--- config.mk ---
export PLATFORM = ihp-sg13g2
export DESIGN_NAME = vga_timing_gen
export DESIGN_NICKNAME = d
export VERILOG_FILES = /design/src/rtl/vga_timing_gen.sv
export SDC_FILE = /design/constraint.sdc
export NUM_CORES = 1
export LEC_CHECK = 0
export ABC_AREA = 1
export BUFFER_PORTS_ARGS = -buffer_cell sg13g2_buf_4
export CAP_MARGIN = 0
export CORE_MARGIN = 20
export CORE_UTILIZATION = 50
export DETAILED_ROUTE_END_ITERATION = 8
export GPL_TIMING_DRIVEN = 0
export MAX_ROUTING_LAYER = Metal4
export PLACE_DENSITY = 0.75
export SLEW_MARGIN = 10
export SYNTH_ARGS = -nofsm -noshare
export SYNTH_HDL_FRONTEND = slang
export SYNTH_SLANG_ARGS = --single-unit
--- constraint.sdc ---
create_clock -name PXLCLK_I -period 2.1 [get_ports PXLCLK_I]
set_clock_uncertainty 0.1 [all_clocks]
set_input_delay 0 -clock PXLCLK_I [delete_from_list [all_inputs] [get_ports PXLCLK_I]]
set_output_delay 0 -clock PXLCLK_I [all_outputs]
set_load 0.03 [all_outputs]
--- src/rtl/vga_timing_gen.sv ---
// Purpose : 640x480@60-style video timing generator with FIFO or colour-bar pixel source.
// Latency : 2 cycles from counter state to HS/VS/DE/RGB/FRAME_START; FIFO data 1 cycle after pop.
// Backpr. : no stall; an empty FIFO during active video outputs black and sets UNDERFLOW_O.
//
// Ports:
//   PXLCLK_I, RSTN_I (sync, active-low)   - pixel clock and reset
//   PATTERN_EN_I                          - 1 = colour bars, 0 = FIFO pixels (latched per frame)
//   FIFO_EMPTY_I, FIFO_DATA_I, FIFO_RD_O  - upstream read FIFO, 1-cycle read latency
//   VGA_HS_O, VGA_VS_O, VGA_DE_O, VGA_RGB_O - transmitter video interface
//   FRAME_START_O                         - pulse with output pixel (0,0)
//   UNDERFLOW_O                           - sticky per frame, set on any starved active pixel
module vga_timing_gen #(
    parameter int H_ACTIVE = 640,
    parameter int H_FP     = 16,
    parameter int H_SYNC   = 96,
    parameter int H_BP     = 48,
    parameter int V_ACTIVE = 480,
    parameter int V_FP     = 10,
    parameter int V_SYNC   = 2,
    parameter int V_BP     = 33,
    parameter bit HS_POL   = 1'b0,
    parameter bit VS_POL   = 1'b0
) (
    input  logic        PXLCLK_I,
    input  logic        RSTN_I,
    input  logic        PATTERN_EN_I,
    input  logic        FIFO_EMPTY_I,
    input  logic [23:0] FIFO_DATA_I,
    output logic        FIFO_RD_O,
    output logic        VGA_HS_O,
    output logic        VGA_VS_O,
    output logic        VGA_DE_O,
    output logic [23:0] VGA_RGB_O,
    output logic        FRAME_START_O,
    output logic        UNDERFLOW_O
);

    localparam int H_TOTAL = H_ACTIVE + H_FP + H_SYNC + H_BP;
    localparam int V_TOTAL = V_ACTIVE + V_FP + V_SYNC + V_BP;
    localparam int HW      = $clog2(H_TOTAL);
    localparam int VW      = $clog2(V_TOTAL);
    localparam int BAR_W   = H_ACTIVE / 8;
    localparam int BW      = (BAR_W > 1) ? $clog2(BAR_W) : 1;

    // Thresholds carry one extra bit so a zero back porch cannot wrap the sync end.
    localparam logic [HW:0]   H_ACT_END = (HW+1)'(H_ACTIVE);
    localparam logic [HW:0]   HS_BEG    = (HW+1)'(H_ACTIVE + H_FP);
    localparam logic [HW:0]   HS_END    = (HW+1)'(H_ACTIVE + H_FP + H_SYNC);
    localparam logic [VW:0]   V_ACT_END = (VW+1)'(V_ACTIVE);
    localparam logic [VW:0]   VS_BEG    = (VW+1)'(V_ACTIVE + V_FP);
    localparam logic [VW:0]   VS_END    = (VW+1)'(V_ACTIVE + V_FP + V_SYNC);
    localparam logic [HW-1:0] H_LAST    = HW'(H_TOTAL - 1);
    localparam logic [VW-1:0] V_LAST    = VW'(V_TOTAL - 1);
    localparam logic [BW-1:0] BAR_LAST  = BW'(BAR_W - 1);

    logic [HW-1:0] h_cnt;
    logic [VW-1:0] v_cnt;
    logic [BW-1:0] bar_w;
    logic [2:0]    bar_idx;
    logic          pat_q;

    // stage 0 decode
    logic          h_act, active, hs_act, vs_act, fs0, starve0, pop0;
    logic          line_last, frame_last;
    logic [23:0]   bar_rgb;

    // stage 1 registers
    logic          s1_de, s1_hs, s1_vs, s1_fs, s1_pop, s1_starve;
    logic [23:0]   s1_rgb;

    always_comb begin
        h_act      = {1'b0, h_cnt} < H_ACT_END;
        active     = h_act && ({1'b0, v_cnt} < V_ACT_END);
        hs_act     = ({1'b0, h_cnt} >= HS_BEG) && ({1'b0, h_cnt} < HS_END);
        vs_act     = ({1'b0, v_cnt} >= VS_BEG) && ({1'b0, v_cnt} < VS_END);
        fs0        = (h_cnt == '0) && (v_cnt == '0);
        line_last  = (h_cnt == H_LAST);
        frame_last = line_last && (v_cnt == V_LAST);
        starve0    = active && !pat_q && FIFO_EMPTY_I;
        pop0       = active && !pat_q && !FIFO_EMPTY_I;
    end

    always_comb begin
        bar_rgb = 24'h000000;
        case (bar_idx)
            3'd0:    bar_rgb = 24'hFFFFFF;
            3'd1:    bar_rgb = 24'hFFFF00;
            3'd2:    bar_rgb = 24'h00FFFF;
            3'd3:    bar_rgb = 24'h00FF00;
            3'd4:    bar_rgb = 24'hFF00FF;
            3'd5:    bar_rgb = 24'hFF0000;
            3'd6:    bar_rgb = 24'h0000FF;
            default: bar_rgb = 24'h000000;
        endcase
    end

    // Counters sit at (0,0) while in reset, so the pop must also be gated by
    // the reset input itself or the FIFO would drain during reset.
    assign FIFO_RD_O = RSTN_I && pop0;

    always_ff @(posedge PXLCLK_I) begin
        if (!RSTN_I) begin
            h_cnt   <= '0;
            v_cnt   <= '0;
            bar_w   <= '0;
            bar_idx <= '0;
        end else begin
            if (line_last) begin
                h_cnt   <= '0;
                v_cnt   <= (v_cnt == V_LAST) ? '0 : v_cnt + 1'b1;
                bar_w   <= '0;
                bar_idx <= '0;
            end else begin
                h_cnt <= h_cnt + 1'b1;
                // bar position tracks h_cnt across the active part of the line
                if (h_act) begin
                    if (bar_w == BAR_LAST) begin
                        bar_w   <= '0;
                        bar_idx <= bar_idx + 1'b1;
                    end else begin
                        bar_w <= bar_w + 1'b1;
                    end
                end
            end
        end
    end

    // Source select only changes on the last pixel of a frame (or in reset),
    // so a frame is never a mix of bars and FIFO data.
    always_ff @(posedge PXLCLK_I) begin
        if (!RSTN_I || frame_last) begin
            pat_q <= PATTERN_EN_I;
        end
    end

    always_ff @(posedge PXLCLK_I) begin
        if (!RSTN_I) begin
            s1_de     <= 1'b0;
            s1_hs     <= 1'b0;
            s1_vs     <= 1'b0;
            s1_fs     <= 1'b0;
            s1_pop    <= 1'b0;
            s1_starve <= 1'b0;
            s1_rgb    <= '0;
        end else begin
            s1_de     <= active;
            s1_hs     <= hs_act;
            s1_vs     <= vs_act;
            s1_fs     <= fs0;
            s1_pop    <= pop0;
            s1_starve <= starve0;
            s1_rgb    <= (active && pat_q) ? bar_rgb : 24'h000000;
        end
    end

    always_ff @(posedge PXLCLK_I) begin
        if (!RSTN_I) begin
            VGA_HS_O      <= !HS_POL;
            VGA_VS_O      <= !VS_POL;
            VGA_DE_O      <= 1'b0;
            VGA_RGB_O     <= '0;
            FRAME_START_O <= 1'b0;
            UNDERFLOW_O   <= 1'b0;
        end else begin
            VGA_HS_O      <= s1_hs ? HS_POL : !HS_POL;
            VGA_VS_O      <= s1_vs ? VS_POL : !VS_POL;
            VGA_DE_O      <= s1_de;
            // FIFO data arrives this cycle for a pop issued last cycle
            VGA_RGB_O     <= s1_pop ? FIFO_DATA_I : s1_rgb;
            FRAME_START_O <= s1_fs;
            // a starved first pixel keeps the flag set
            if (s1_starve) begin
                UNDERFLOW_O <= 1'b1;
            end else if (s1_fs) begin
                UNDERFLOW_O <= 1'b0;
            end
        end
    end

endmodule

==> out/results.ini, run 1 <==
[detailed_routing]
wire_per_inst_um=20.4
route.vias.total=2558
routed_wirelength_mm=10.6
final_antenna_net_count=0
detail_route.drc_violations=0
firstDrtPassIters=4
via_per_inst=4.93
drt_iter0_drc=144

[grt]
grt_util_metal3=0.101
grt_util_metal2=0.202
gr-max-usage-layer=Metal2
pin_count_of_the_biggest_net_entering_global_routing=17
globalRoute.totalOverflow=0
global_route.usage.metal4=0.00461
track_usage=0.102
antenna_found_initial=0
first_global_vias=2637
grt_pass1_wl_mm=17.1

[logic_synthesis]
mappedNetlistArea_mm2=0.00549
synthesis.instances=327
yosysUniqueCellTypes=24
yosys-mux-area-fraction=0
synth_compound_gate_area_share=0.0578
synth_comb_area_leader=simple AND/OR/NAND/NOR gates
yosys_warnings=1
ys_seq_elements=69
synthesized_area_fraction_occupied_by_and_or_nand_nor_cells=0.257
synth_xor_area_frac=0.0185
synthesis.area_per_instance_um2=16.8
synth_sequential_area_ratio=0.616

[setup_path]
critPathArrivalTime_ps=1970
critPathCaptureType=flip-flop
crit_path_max_fanout=8
startpoint_type=flip-flop
crit_type=reg -> reg
critPathRequiredTime_ps=2200

[cells_and_area]
multi_input_combinational_cell_area_mm2=0.00183
final_net_count=538
post_route_cells_drive_above_1_share=0.158
area_growth_pct=42.6
antenna-diode-count=0
num-fill-cells=457
regArea_mm2=0.00338

[timing]
rsz0062_at_grt=false
fmaxAchievable_mhz=537
fin_tns_setup_ps=0
min_period_over_period=0.886
fanout_violations=1
worst_slew_pin_slew_ps=268
min_hold_slack_ps=128
final-setup-viol-count=0
finalCriticalPeriod_ps=1860
finalHoldViolations=0
timing.final.max_slew_violations=0
slew_headroom=0.893

[clock_tree]
clockRootBuffer=buf_4
h-tree-depth=4
clk_pin_slew_ps=30
post_cts_resized=0
cts-root-to-sink-buffers=2
cts_tree=done
cts.sinks=69
cts_buffers=17
insertion_delay_ps=330

[floorplanning]
initial_core_util=0.516
dieArea_mm2=0.0210
die_x_um=145
floorplan.tapcells=0
floorplan.die.height_um=145
io-pin-count=58
coreArea_mm2=0.0106
placement_rows=27

[worst_hold_path]
min_path_type=in -> reg

[outcome]
violated_checks=max-fanout violations
outcome=finished, violations left

[pwr]
power_per_cell_area_mw_per_mm2=383
static-leakage-power_nw=235
vdd.ir_drop.worst_v=0.00426

[placement]
placement.io_buffers=57
gp_congestion=0.691
dp.final_hpwl_mm=7.60

[run]
timing.max_cap.violations=0

worst max-delay path: stages, from the launching register on:
cell and delay [ps]:
dfrbpq_1 220, nand2_2 90, nor2b_2 80, nand3_1 250
nor2_2 130, buf_1 200, nand2_1 100, nand2_2 70
nand2_1 60, dlygate4sd3_1 390, o21ai_1 40
synth_stat cells (all sizes together):
cell type	instances	share of area
nor2b	5	0.0089
xnor2	7	0.019
nand2b	2	0.0033
tiehi	1	0.0013
nand3b	3	0.0069
inv	35	0.036
nor3	28	0.046
and3	2	0.0046
nand4	3	0.0059
o21ai	3	0.0050
nor2	44	0.059
buf	8	0.014
a21oi	32	0.053
nand2	67	0.090
dfrbpq	69	0.62
nor4	6	0.012
nand3	11	0.018
and2	1	0.0017
layout by cell type, fill, tap and decap left out, drive strengths merged:
cell type,netlist,layout
buf,8,90
dfrbpq,69,69
tiehi,1,69
nand2,67,67
inv,35,46
nor2,44,44
a21oi,32,32
dlygate4sd3,0,31
nor3,28,28
nand3,11,11
xnor2,7,7
nor4,6,6
nor2b,5,5
o21ai,3,3
nand3b,3,3
nand4,3,3
nand2b,2,2
and3,2,2
and2,1,1
worst paths after layout:
kind / slack, ps / to / cells after the start / start
hold / removal: 130 / VGA_RGB_O[17]$_SDFF_PN0_ / 4 / FIFO_DATA_I[17]
hold reg to reg: 150 / VGA_DE_O$_SDFF_PN0_ / 2 / s1_de$_SDFF_PN0_
setup reg to reg: 240 / pat_q$_DFFE_PP_ / 10 / h_cnt[0]$_SDFF_PP0_
setup / recovery: 240 / pat_q$_DFFE_PP_ / 10 / h_cnt[0]$_SDFF_PP0_
routing by layer:
| metal | wire [µm] | part of all wire | vias to the layer above |
|---|---|---|---|
| Metal1 | - | - | 1428 |
| Metal2 | 6240 | 0.59 | 1097 |
| Metal3 | 4030 | 0.38 | 33 |
| Metal4 | 283 | 0.027 | 0 |
| Metal5 | 0 | 0 | - |
cell type report:
cell class,count,area share
flip-flops and latches,69,0.432
tie cells,69,0.0640
plain buffers,8,0.00950
multi-input cells,214,0.234
clock inverters,11,0.00765
inverters,35,0.0253
repair buffers,96,0.178
clock buffers,17,0.0501
cell families after synthesis:
logic type / after synthesis
and+or+nand+nor: 172
DFF: 69
buffers and inverters: 43
AOI/OAI and AO/OA: 35
xor gates and xnor gates: 7
other: 1
state kept, by name, indices dropped and copies added (netlist names), 3 cells and up:
| register | count |
|---|---|
| VGA_RGB_O | 24 |
| bar_idx | 3 |
| bar_w | 7 |
| h_cnt | 10 |
| s1_rgb | 3 |
| v_cnt | 10 |
where the power goes:
part	internal (mW)	switching, mW
Clock	0.589	0.359
Sequential	1.83	0.0127
Combinational	0.104	0.104
Total	2.52	0.475
metrics by stage:
stage / instance area [µm²] / util / setup slack [ps] / std cells / total power, mW
floorplan: 5980 / - / 913 / 395 / 1.94
global placement: 6810 / 0.641 / 663 / 452 / 2.02
detailed placement: 6870 / 0.646 / 383 / 460 / 2.02
CTS: 7830 / 0.736 / 237 / 519 / 3.01
global route: 7830 / 0.736 / 25.6 / 519 / 3.09
finish: 7830 / 0.736 / 239 / 519 / 3.00
what timing repair did:
item / in CTS / in global routing
hold endpoints to repair: 47 / 0
setup buffers: 0 / 0
hold buffers: 31 / 0
(Power assumes the default switching activity.)
==> run 2, diff against run 1 <==
==> constraint.sdc (replaced) <==
create_clock -name PXLCLK_I -period 1.8 [get_ports PXLCLK_I]
set_clock_uncertainty 0.1 [all_clocks]
set_input_delay 0 -clock PXLCLK_I [delete_from_list [all_inputs] [get_ports PXLCLK_I]]
set_output_delay 0 -clock PXLCLK_I [all_outputs]
set_load 0.03 [all_outputs]
==> run 2 against run 1 <==
Against the previous run:
- the flow still finishes with violations (max-fanout violations)
- highest routed layer unchanged
- critical path type unchanged
- global-route usage is essentially flat
- design area is essentially flat
- clock power grew 16%
- utilization grew 0.051 points
- first-iteration DRC count shrank 3.5%
- combinational power grew 16%
- sequential power grew 17%
- hold slack lost 6.0 ps
- fmax grew 14%
==> out/results.ini, run 2 (same netlist as run 1, synthesis figures left out) <==
[outcome]
outcome=finished, violations left
violated_checks=max-fanout violations

[clock_tree]
insertion_delay_ps=330  ; about the same
clk_pin_slew_ps=30  ; about the same
clockRootBuffer=buf_4
h-tree-depth=4  ; unchanged
cts-root-to-sink-buffers=2  ; unchanged
cts_tree=done
post_cts_resized=0  ; unchanged
cts.sinks=69  ; unchanged
cts_buffers=17  ; unchanged

[floorplanning]
floorplan.die.height_um=145  ; unchanged
dieArea_mm2=0.0210  ; unchanged
initial_core_util=0.516  ; unchanged
coreArea_mm2=0.0106  ; unchanged
placement_rows=27  ; unchanged
io-pin-count=58  ; unchanged
floorplan.tapcells=0  ; unchanged
die_x_um=145  ; unchanged

[detailed_routing]
final_antenna_net_count=0  ; unchanged
metal4_wirelength_um=323  ; +14%
via_per_inst=4.95  ; +0.36%
detailroute.wirelength.metal3_mm=4.04  ; +0.20%
detail_route.wirelength.metal2_mm=6.23  ; -0.29%
routed_wirelength_mm=10.6  ; +0.27%
wire_per_inst_um=20.3  ; -0.11%
drt_iter0_drc=139  ; -3.5%
route.vias.total=2577  ; +0.74%
firstDrtPassIters=4  ; unchanged
topRoutingLayerUsed=Metal4
detail_route.drc_violations=0  ; unchanged

[timing]
min_period_over_period=0.905  ; +0.0181
timing.final.max_slew_violations=0  ; unchanged
finalCriticalPeriod_ps=1630  ; -233 ps
slew_headroom=0.897  ; +0.00359
worst_slew_pin_slew_ps=259  ; -9.01 ps
fanout_violations=1  ; unchanged
finalHoldViolations=0  ; unchanged
fmaxAchievable_mhz=614  ; +14%
rsz0062_at_grt=false
fin_tns_setup_ps=0  ; unchanged
final-setup-viol-count=0  ; unchanged

[pwr]
p_int_mw=2.94  ; +17%
vdd.ir_drop.worst_v=0.00496  ; +17%
p_comb_frac=0.069  ; about the same
netSwitchingFraction=0.158  ; -0.000331
static-leakage-power_nw=234  ; -0.54%
p_switching_uw=553  ; +16%
power_frac_seq=0.615  ; about the same
power_per_cell_area_mw_per_mm2=446  ; +16%
proportion_of_power_drawn_by_the_clock_network=0.316  ; about the same

[cells_and_area]
num-fill-cells=460  ; +0.66%
multi_input_combinational_cell_area_mm2=0.00183  ; unchanged
largest_registers=VGA_RGB_O (24), h_cnt (10), v_cnt (10)
regArea_mm2=0.00338  ; unchanged
utilization=0.737  ; about the same
finalNonFillerCells=521  ; +0.39%
area_growth_pct=42.7  ; about the same
final_design_area_no_fill_mm2=0.00783  ; about the same
regMostFlops=VGA_RGB_O
post_route_cells_drive_above_1_share=0.157  ; -0.000607
antenna-diode-count=0  ; unchanged
final_net_count=540  ; +0.37%
number_of_flip_flops_under_the_largest_register_name=24  ; unchanged
top_library_cells_by_usage_in_the_layout_fill_and_taps_aside=dfrbpq_1, tiehi, nand2_1, buf_4, inv_1

[setup_path]
crit_type=reg -> reg
critPathCaptureType=flip-flop
critPathArrivalTime_ps=1740  ; -230 ps
path_cells=nand2_2, nor2b_2, nand3_1, nor2_2, buf_1, nor2_2, inv_4, buf_8, buf_1, nor3_1
max_stage_delay_ps=220  ; -170 ps
critPathRequiredTime_ps=1910  ; -290 ps
startpoint_type=flip-flop
worst_path_max_delay_cell=dfrbpq_1
crit_path_max_fanout=8  ; unchanged

[grt]
grt_pass1_wl_mm=17.0  ; -0.42%
track_usage=0.102  ; -0.000396
pin_count_of_the_biggest_net_entering_global_routing=17  ; unchanged
first_global_vias=2629  ; -0.30%
antenna_found_initial=0  ; unchanged
globalRoute.totalOverflow=0  ; unchanged

[placement]
gp_congestion=0.691  ; unchanged
placement.io_buffers=57  ; unchanged
dp.final_hpwl_mm=7.60  ; unchanged
number_of_cells_in_the_design_after_placement=460  ; unchanged
placed_area_mm2=0.00687  ; unchanged

[run]
timing.max_cap.violations=0  ; unchanged

[worst_hold_path]
min_path_type=in -> reg

## run 2: changes by cell type in the layout (fill, tap and decap cells not counted)
cell	previous run	this run
buf_1	15	18
dlygate4sd3_1	31	30
## run 2: repair_timing
action / CTS / global route
hold buffers: 30 / 0
setup buffers: 0 / 3
endpoints found under the setup margin: 0 / 8
endpoints found under the hold margin: 47 / 0
## run 2: metrics by stage
step           setup slack [ps]  hold WS [ps]  power [mW]
2_1_floorplan               613         -39.9        2.26
3_3_place_gp                363          45.1        2.35
3_5_place_dp               83.4          48.6        2.36
4_1_cts                    79.1           108        3.52
5_1_grt                    4.85           106        3.61
6_report                    172           122        3.49
## run 2: power groups by stage
stage          combinational [mW]  clock, mW  sequential, mW
2_1_floorplan              0.0655          0            2.19
3_3_place_gp                0.188          0            2.16
3_5_place_dp                0.195          0            2.17
4_1_cts                     0.238       1.13            2.15
5_1_grt                     0.262       1.20            2.15
6_report                    0.241       1.10            2.15
## run 2: per-layer routing
metal / up-vias / global-route usage
Metal1: 1429 / -
Metal2: 1107 / 0.201
Metal3: 41 / 0.101
Metal4: 0 / 0.00461
Metal5: - / -
## run 2: worst paths after layout
check,end,slack (ps),cells past startpoint,startpoint
setup / recovery,bar_w[1]$_SDFFE_PP0N_,170,10,h_cnt[0]$_SDFF_PP0_
hold / removal,pat_q$_DFFE_PP_,120,4,PATTERN_EN_I
setup reg to reg,bar_w[1]$_SDFFE_PP0N_,170,10,h_cnt[0]$_SDFF_PP0_
hold reg to reg,VGA_DE_O$_SDFF_PN0_,150,2,s1_de$_SDFF_PN0_
## run 2: critical path: cells and delay by family (launching register included)
| kind | cells | cell delay, ps |
|---|---|---|
| buffers and inverters | 4 | 490 |
| and+or+nand+nor | 6 | 690 |
| DFF | 1 | 220 |
## run 2: cell type report
type                    count  area share
plain buffers               8     0.00950
flip-flops and latches     69       0.432
inverters                  35      0.0252
clock inverters            11     0.00764
clock buffers              17      0.0500
tie cells                  69      0.0639
repair buffers             98       0.178
multi-input cells         214       0.234
==> run 3, diff against run 2 <==
--- a/config.mk
+++ b/config.mk
@@ -5,7 +5,6 @@
 export SDC_FILE = /design/constraint.sdc
 export NUM_CORES = 1
 export LEC_CHECK = 0
-export ABC_AREA = 1
 export BUFFER_PORTS_ARGS = -buffer_cell sg13g2_buf_4
 export CAP_MARGIN = 0
 export CORE_MARGIN = 20
@@ -14,6 +13,7 @@
 export GPL_TIMING_DRIVEN = 0
 export MAX_ROUTING_LAYER = Metal4
 export PLACE_DENSITY = 0.75
+export REMOVE_ABC_BUFFERS = 1
 export SLEW_MARGIN = 10
 export SYNTH_ARGS = -nofsm -noshare
 export SYNTH_HDL_FRONTEND = slang
==> run 3 against run 2 <==
Against the previous run:
- the run still ends with max-fanout violations unresolved
- routed wire length down 0.79%
- power rose by 1.1%
- via count down 2.2%
- first-iteration DRC count up 17%
- synthesized cell count down 8.0%
- synthesized area increased by 1.1%
- sequential power hardly changed
- combinational power rose by 5%
- largest power group unchanged
==> out/results.ini, run 3 <==
[outcome]
outcome=finished, violations left
violated_checks=max-fanout violations

[detailed_routing]
routed_wirelength_mm=10.5  ; -0.79%
drt_iter0_drc=163  ; +17%
wire_per_inst_um=21.6  ; +6.1%
route.vias.total=2521  ; -2.2%
detail_route.drc_violations=0  ; unchanged
detailroute.wirelength.metal3_mm=3.96  ; -2.0%
firstDrtPassIters=4  ; unchanged
via_per_inst=5.18  ; +4.7%
detail_route.wirelength.metal2_mm=6.29  ; +1.0%
metal4_wirelength_um=256  ; -21%
final_antenna_net_count=0  ; unchanged

[grt]
grt_pass1_wl_mm=16.9  ; -0.72%
first_global_vias=2612  ; -0.65%
grt_util_metal2=0.201  ; +0.000776
global_route.usage.metal4=0.000435  ; -0.00418
antenna_found_initial=0  ; unchanged
track_usage=0.0989  ; -0.00287
grt_util_metal3=0.0959  ; -0.00465
globalRoute.totalOverflow=0  ; unchanged
gr-max-usage-layer=Metal2
pin_count_of_the_biggest_net_entering_global_routing=17  ; unchanged

[timing]
rsz0062_at_grt=false
fmaxAchievable_mhz=648  ; +5.4%
min_period_over_period=0.858  ; -0.0467
worst_slew_pin_slew_ps=329  ; +69.8 ps
timing.final.max_slew_violations=0  ; unchanged
fanout_violations=1  ; unchanged
fin_tns_setup_ps=0  ; unchanged
finalCriticalPeriod_ps=1540  ; -84.1 ps
final-setup-viol-count=0  ; unchanged
slew_headroom=0.869  ; -0.0278
finalHoldViolations=0  ; unchanged

[floorplanning]
placement_rows=27  ; unchanged
die_x_um=145  ; +0.40%
dieArea_mm2=0.0211  ; +0.81%
initial_core_util=0.518  ; +0.00103
floorplan.tapcells=0  ; unchanged
coreArea_mm2=0.0107  ; +0.92%
io-pin-count=58  ; unchanged
floorplan.die.height_um=145  ; +0.40%

[pwr]
vdd.ir_drop.worst_v=0.00450  ; -9.4%
proportion_of_power_drawn_by_the_clock_network=0.317  ; about the same
power_frac_seq=0.611  ; -0.004
p_comb_frac=0.072  ; +0.003
p_int_mw=2.95  ; +0.37%
p_switching_uw=580  ; +4.9%
power_per_cell_area_mw_per_mm2=453  ; +1.6%
static-leakage-power_nw=241  ; +3.1%
netSwitchingFraction=0.164  ; +0.00595

[cells_and_area]
post_route_cells_drive_above_1_share=0.154  ; -0.00339
number_of_flip_flops_under_the_largest_register_name=24  ; unchanged
utilization=0.726  ; -0.0104
regMostFlops=VGA_RGB_O
area_growth_pct=40.4
top_library_cells_by_usage_in_the_layout_fill_and_taps_aside=dfrbpq_1, tiehi, buf_4, nor2_1, a21oi_1
final_net_count=506  ; -6.3%
antenna-diode-count=0  ; unchanged
largest_registers=VGA_RGB_O (24), h_cnt (10), v_cnt (10)

[setup_path]
path_cells=nor3_2, nand4_1, o21ai_1, mux2_1
startpoint_type=flip-flop
timing.critical_path.max_delay_family=simple AND/OR/NAND/NOR gates
critPathRequiredTime_ps=1910  ; about the same
crit_type=reg -> reg
critPathArrivalTime_ps=1660  ; -80 ps
critical_path_buffer_and_inverter_count=0  ; -4
crit_path_max_fanout=7  ; -1
worst_path_max_delay_cell=nand4_1
max_stage_delay_ps=320  ; +100 ps
critPathCaptureType=flip-flop

[clock_tree]
cts_tree=done
post_cts_resized=0  ; unchanged
cts-root-to-sink-buffers=2  ; unchanged
cts.sinks=69  ; unchanged
insertion_delay_ps=330  ; about the same
cts_buffers=17  ; unchanged
clk_pin_slew_ps=30  ; about the same
holdBufCountCts=28  ; -6.7%
h-tree-depth=4  ; unchanged
post-cts-setup-buffers=0  ; unchanged
clockRootBuffer=buf_4

[logic_synthesis]
synth_sequential_area_ratio=0.609  ; -0.00684
synthesis.area_per_instance_um2=18.4  ; +9.9%
synthesis.instances=301  ; -8.0%
synth_top_area_frac=0.609  ; -0.00684
mappedNetlistArea_mm2=0.00555  ; +1.1%
yosysMostFrequentCell=dfrbpq_1
synth_ff_type=dfrbpq_1
yosysTopAreaCell=dfrbpq_1
yosys_warnings=1  ; unchanged
ys_top_cells_by_count=dfrbpq_1, nor2_1, a21oi_1, nand2_1, o21ai_1
ys_top_cells_by_area=dfrbpq_1, nor2_1, a21oi_1
ys_seq_elements=69  ; unchanged
yosysUniqueCellTypes=28  ; +17%

[placement]
dp.final_hpwl_mm=7.42  ; -2.3%
placement.io_buffers=57  ; unchanged
gp_congestion=0.647  ; -6.4%

[run]
timing.max_cap.violations=0  ; unchanged

[worst_hold_path]
min_path_type=in -> reg

-- run 3: changes by cell type after synthesis, sizes merged, moves of 6 or more --
cell	previous run	this run
inv	35	10
nand4	3	10
nor2	44	50
xor2	0	10
buf	8	14
o21ai	3	13
nor3	28	8
nand2	67	19
-- run 3: power groups by stage --
stage	logic, mW	registers [mW]	clock network, mW
6_report	0.254	2.16	1.12
5_1_grt	0.275	2.16	1.21
3_5_place_dp	0.210	2.18	0
2_1_floorplan	0.0671	2.21	0
3_3_place_gp	0.196	2.18	0
4_1_cts	0.251	2.16	1.14
-- run 3: area by class of cell --
class                   instances  area [µm²]
clock buffers                  17         392
clock inverters                11        59.9
flip-flops and latches         69        3380
tie cells                      69         501
multi-input cells             207        1980
fillers                       474        2940
repair buffers                104        1420
inverters                      10        54.4
-- run 3: layer usage --
layer	vias up	share of wire
Metal1	1384	-
Metal2	1078	0.60
Metal3	59	0.38
Metal4	0	0.024
Metal5	-	0
-- run 3: worst reg2reg max path, delay by kind of cell, from the launching register on --
kind	cells	stage delay [ps]
flops	1	230
mux	1	220
simple gates	2	570
compound gates	1	310
-- run 3: through the flow --
| step | cells | worst slack, ps | area (µm²) | hold WS, ps | power [mW] |
|---|---|---|---|---|---|
| 2_1_floorplan | 355 | 360 | 5920 | -41.9 | 2.28 |
| 3_3_place_gp | 412 | 137 | 6750 | 42.5 | 2.37 |
| 3_5_place_dp | 431 | 297 | 6880 | 48.9 | 2.39 |
| 4_1_cts | 487 | 284 | 7790 | 108 | 3.55 |
| 5_1_grt | 487 | 152 | 7790 | 133 | 3.64 |
| 6_report | 487 | 256 | 7790 | 132 | 3.53 |
-- run 3: cell families after synthesis --
logic type	count (synthesis)	share of synthesized area
AO/OA/AOI/OAI	49	0.0810
XOR/XNOR	15	0.0392
buffers and inverters	24	0.0327
flip-flops	69	0.609
multiplexers	5	0.0163
other	1	0.00131
AND/OR/NAND/NOR	138	0.221
-- run 3: path summary, 6_finish.rpt --
path                       startpoint                   end  slack (ps)  depth (start not counted)
setup / recovery  h_cnt[7]$_SDFF_PP0_       pat_q$_DFFE_PP_         260                          4
hold / removal           FIFO_EMPTY_I  s1_starve$_SDFF_PN0_         130                          4
setup reg to reg  h_cnt[7]$_SDFF_PP0_       pat_q$_DFFE_PP_         260                          4
hold reg to reg      s1_hs$_SDFF_PN0_   VGA_HS_O$_SDFF_PN1_         150                          1
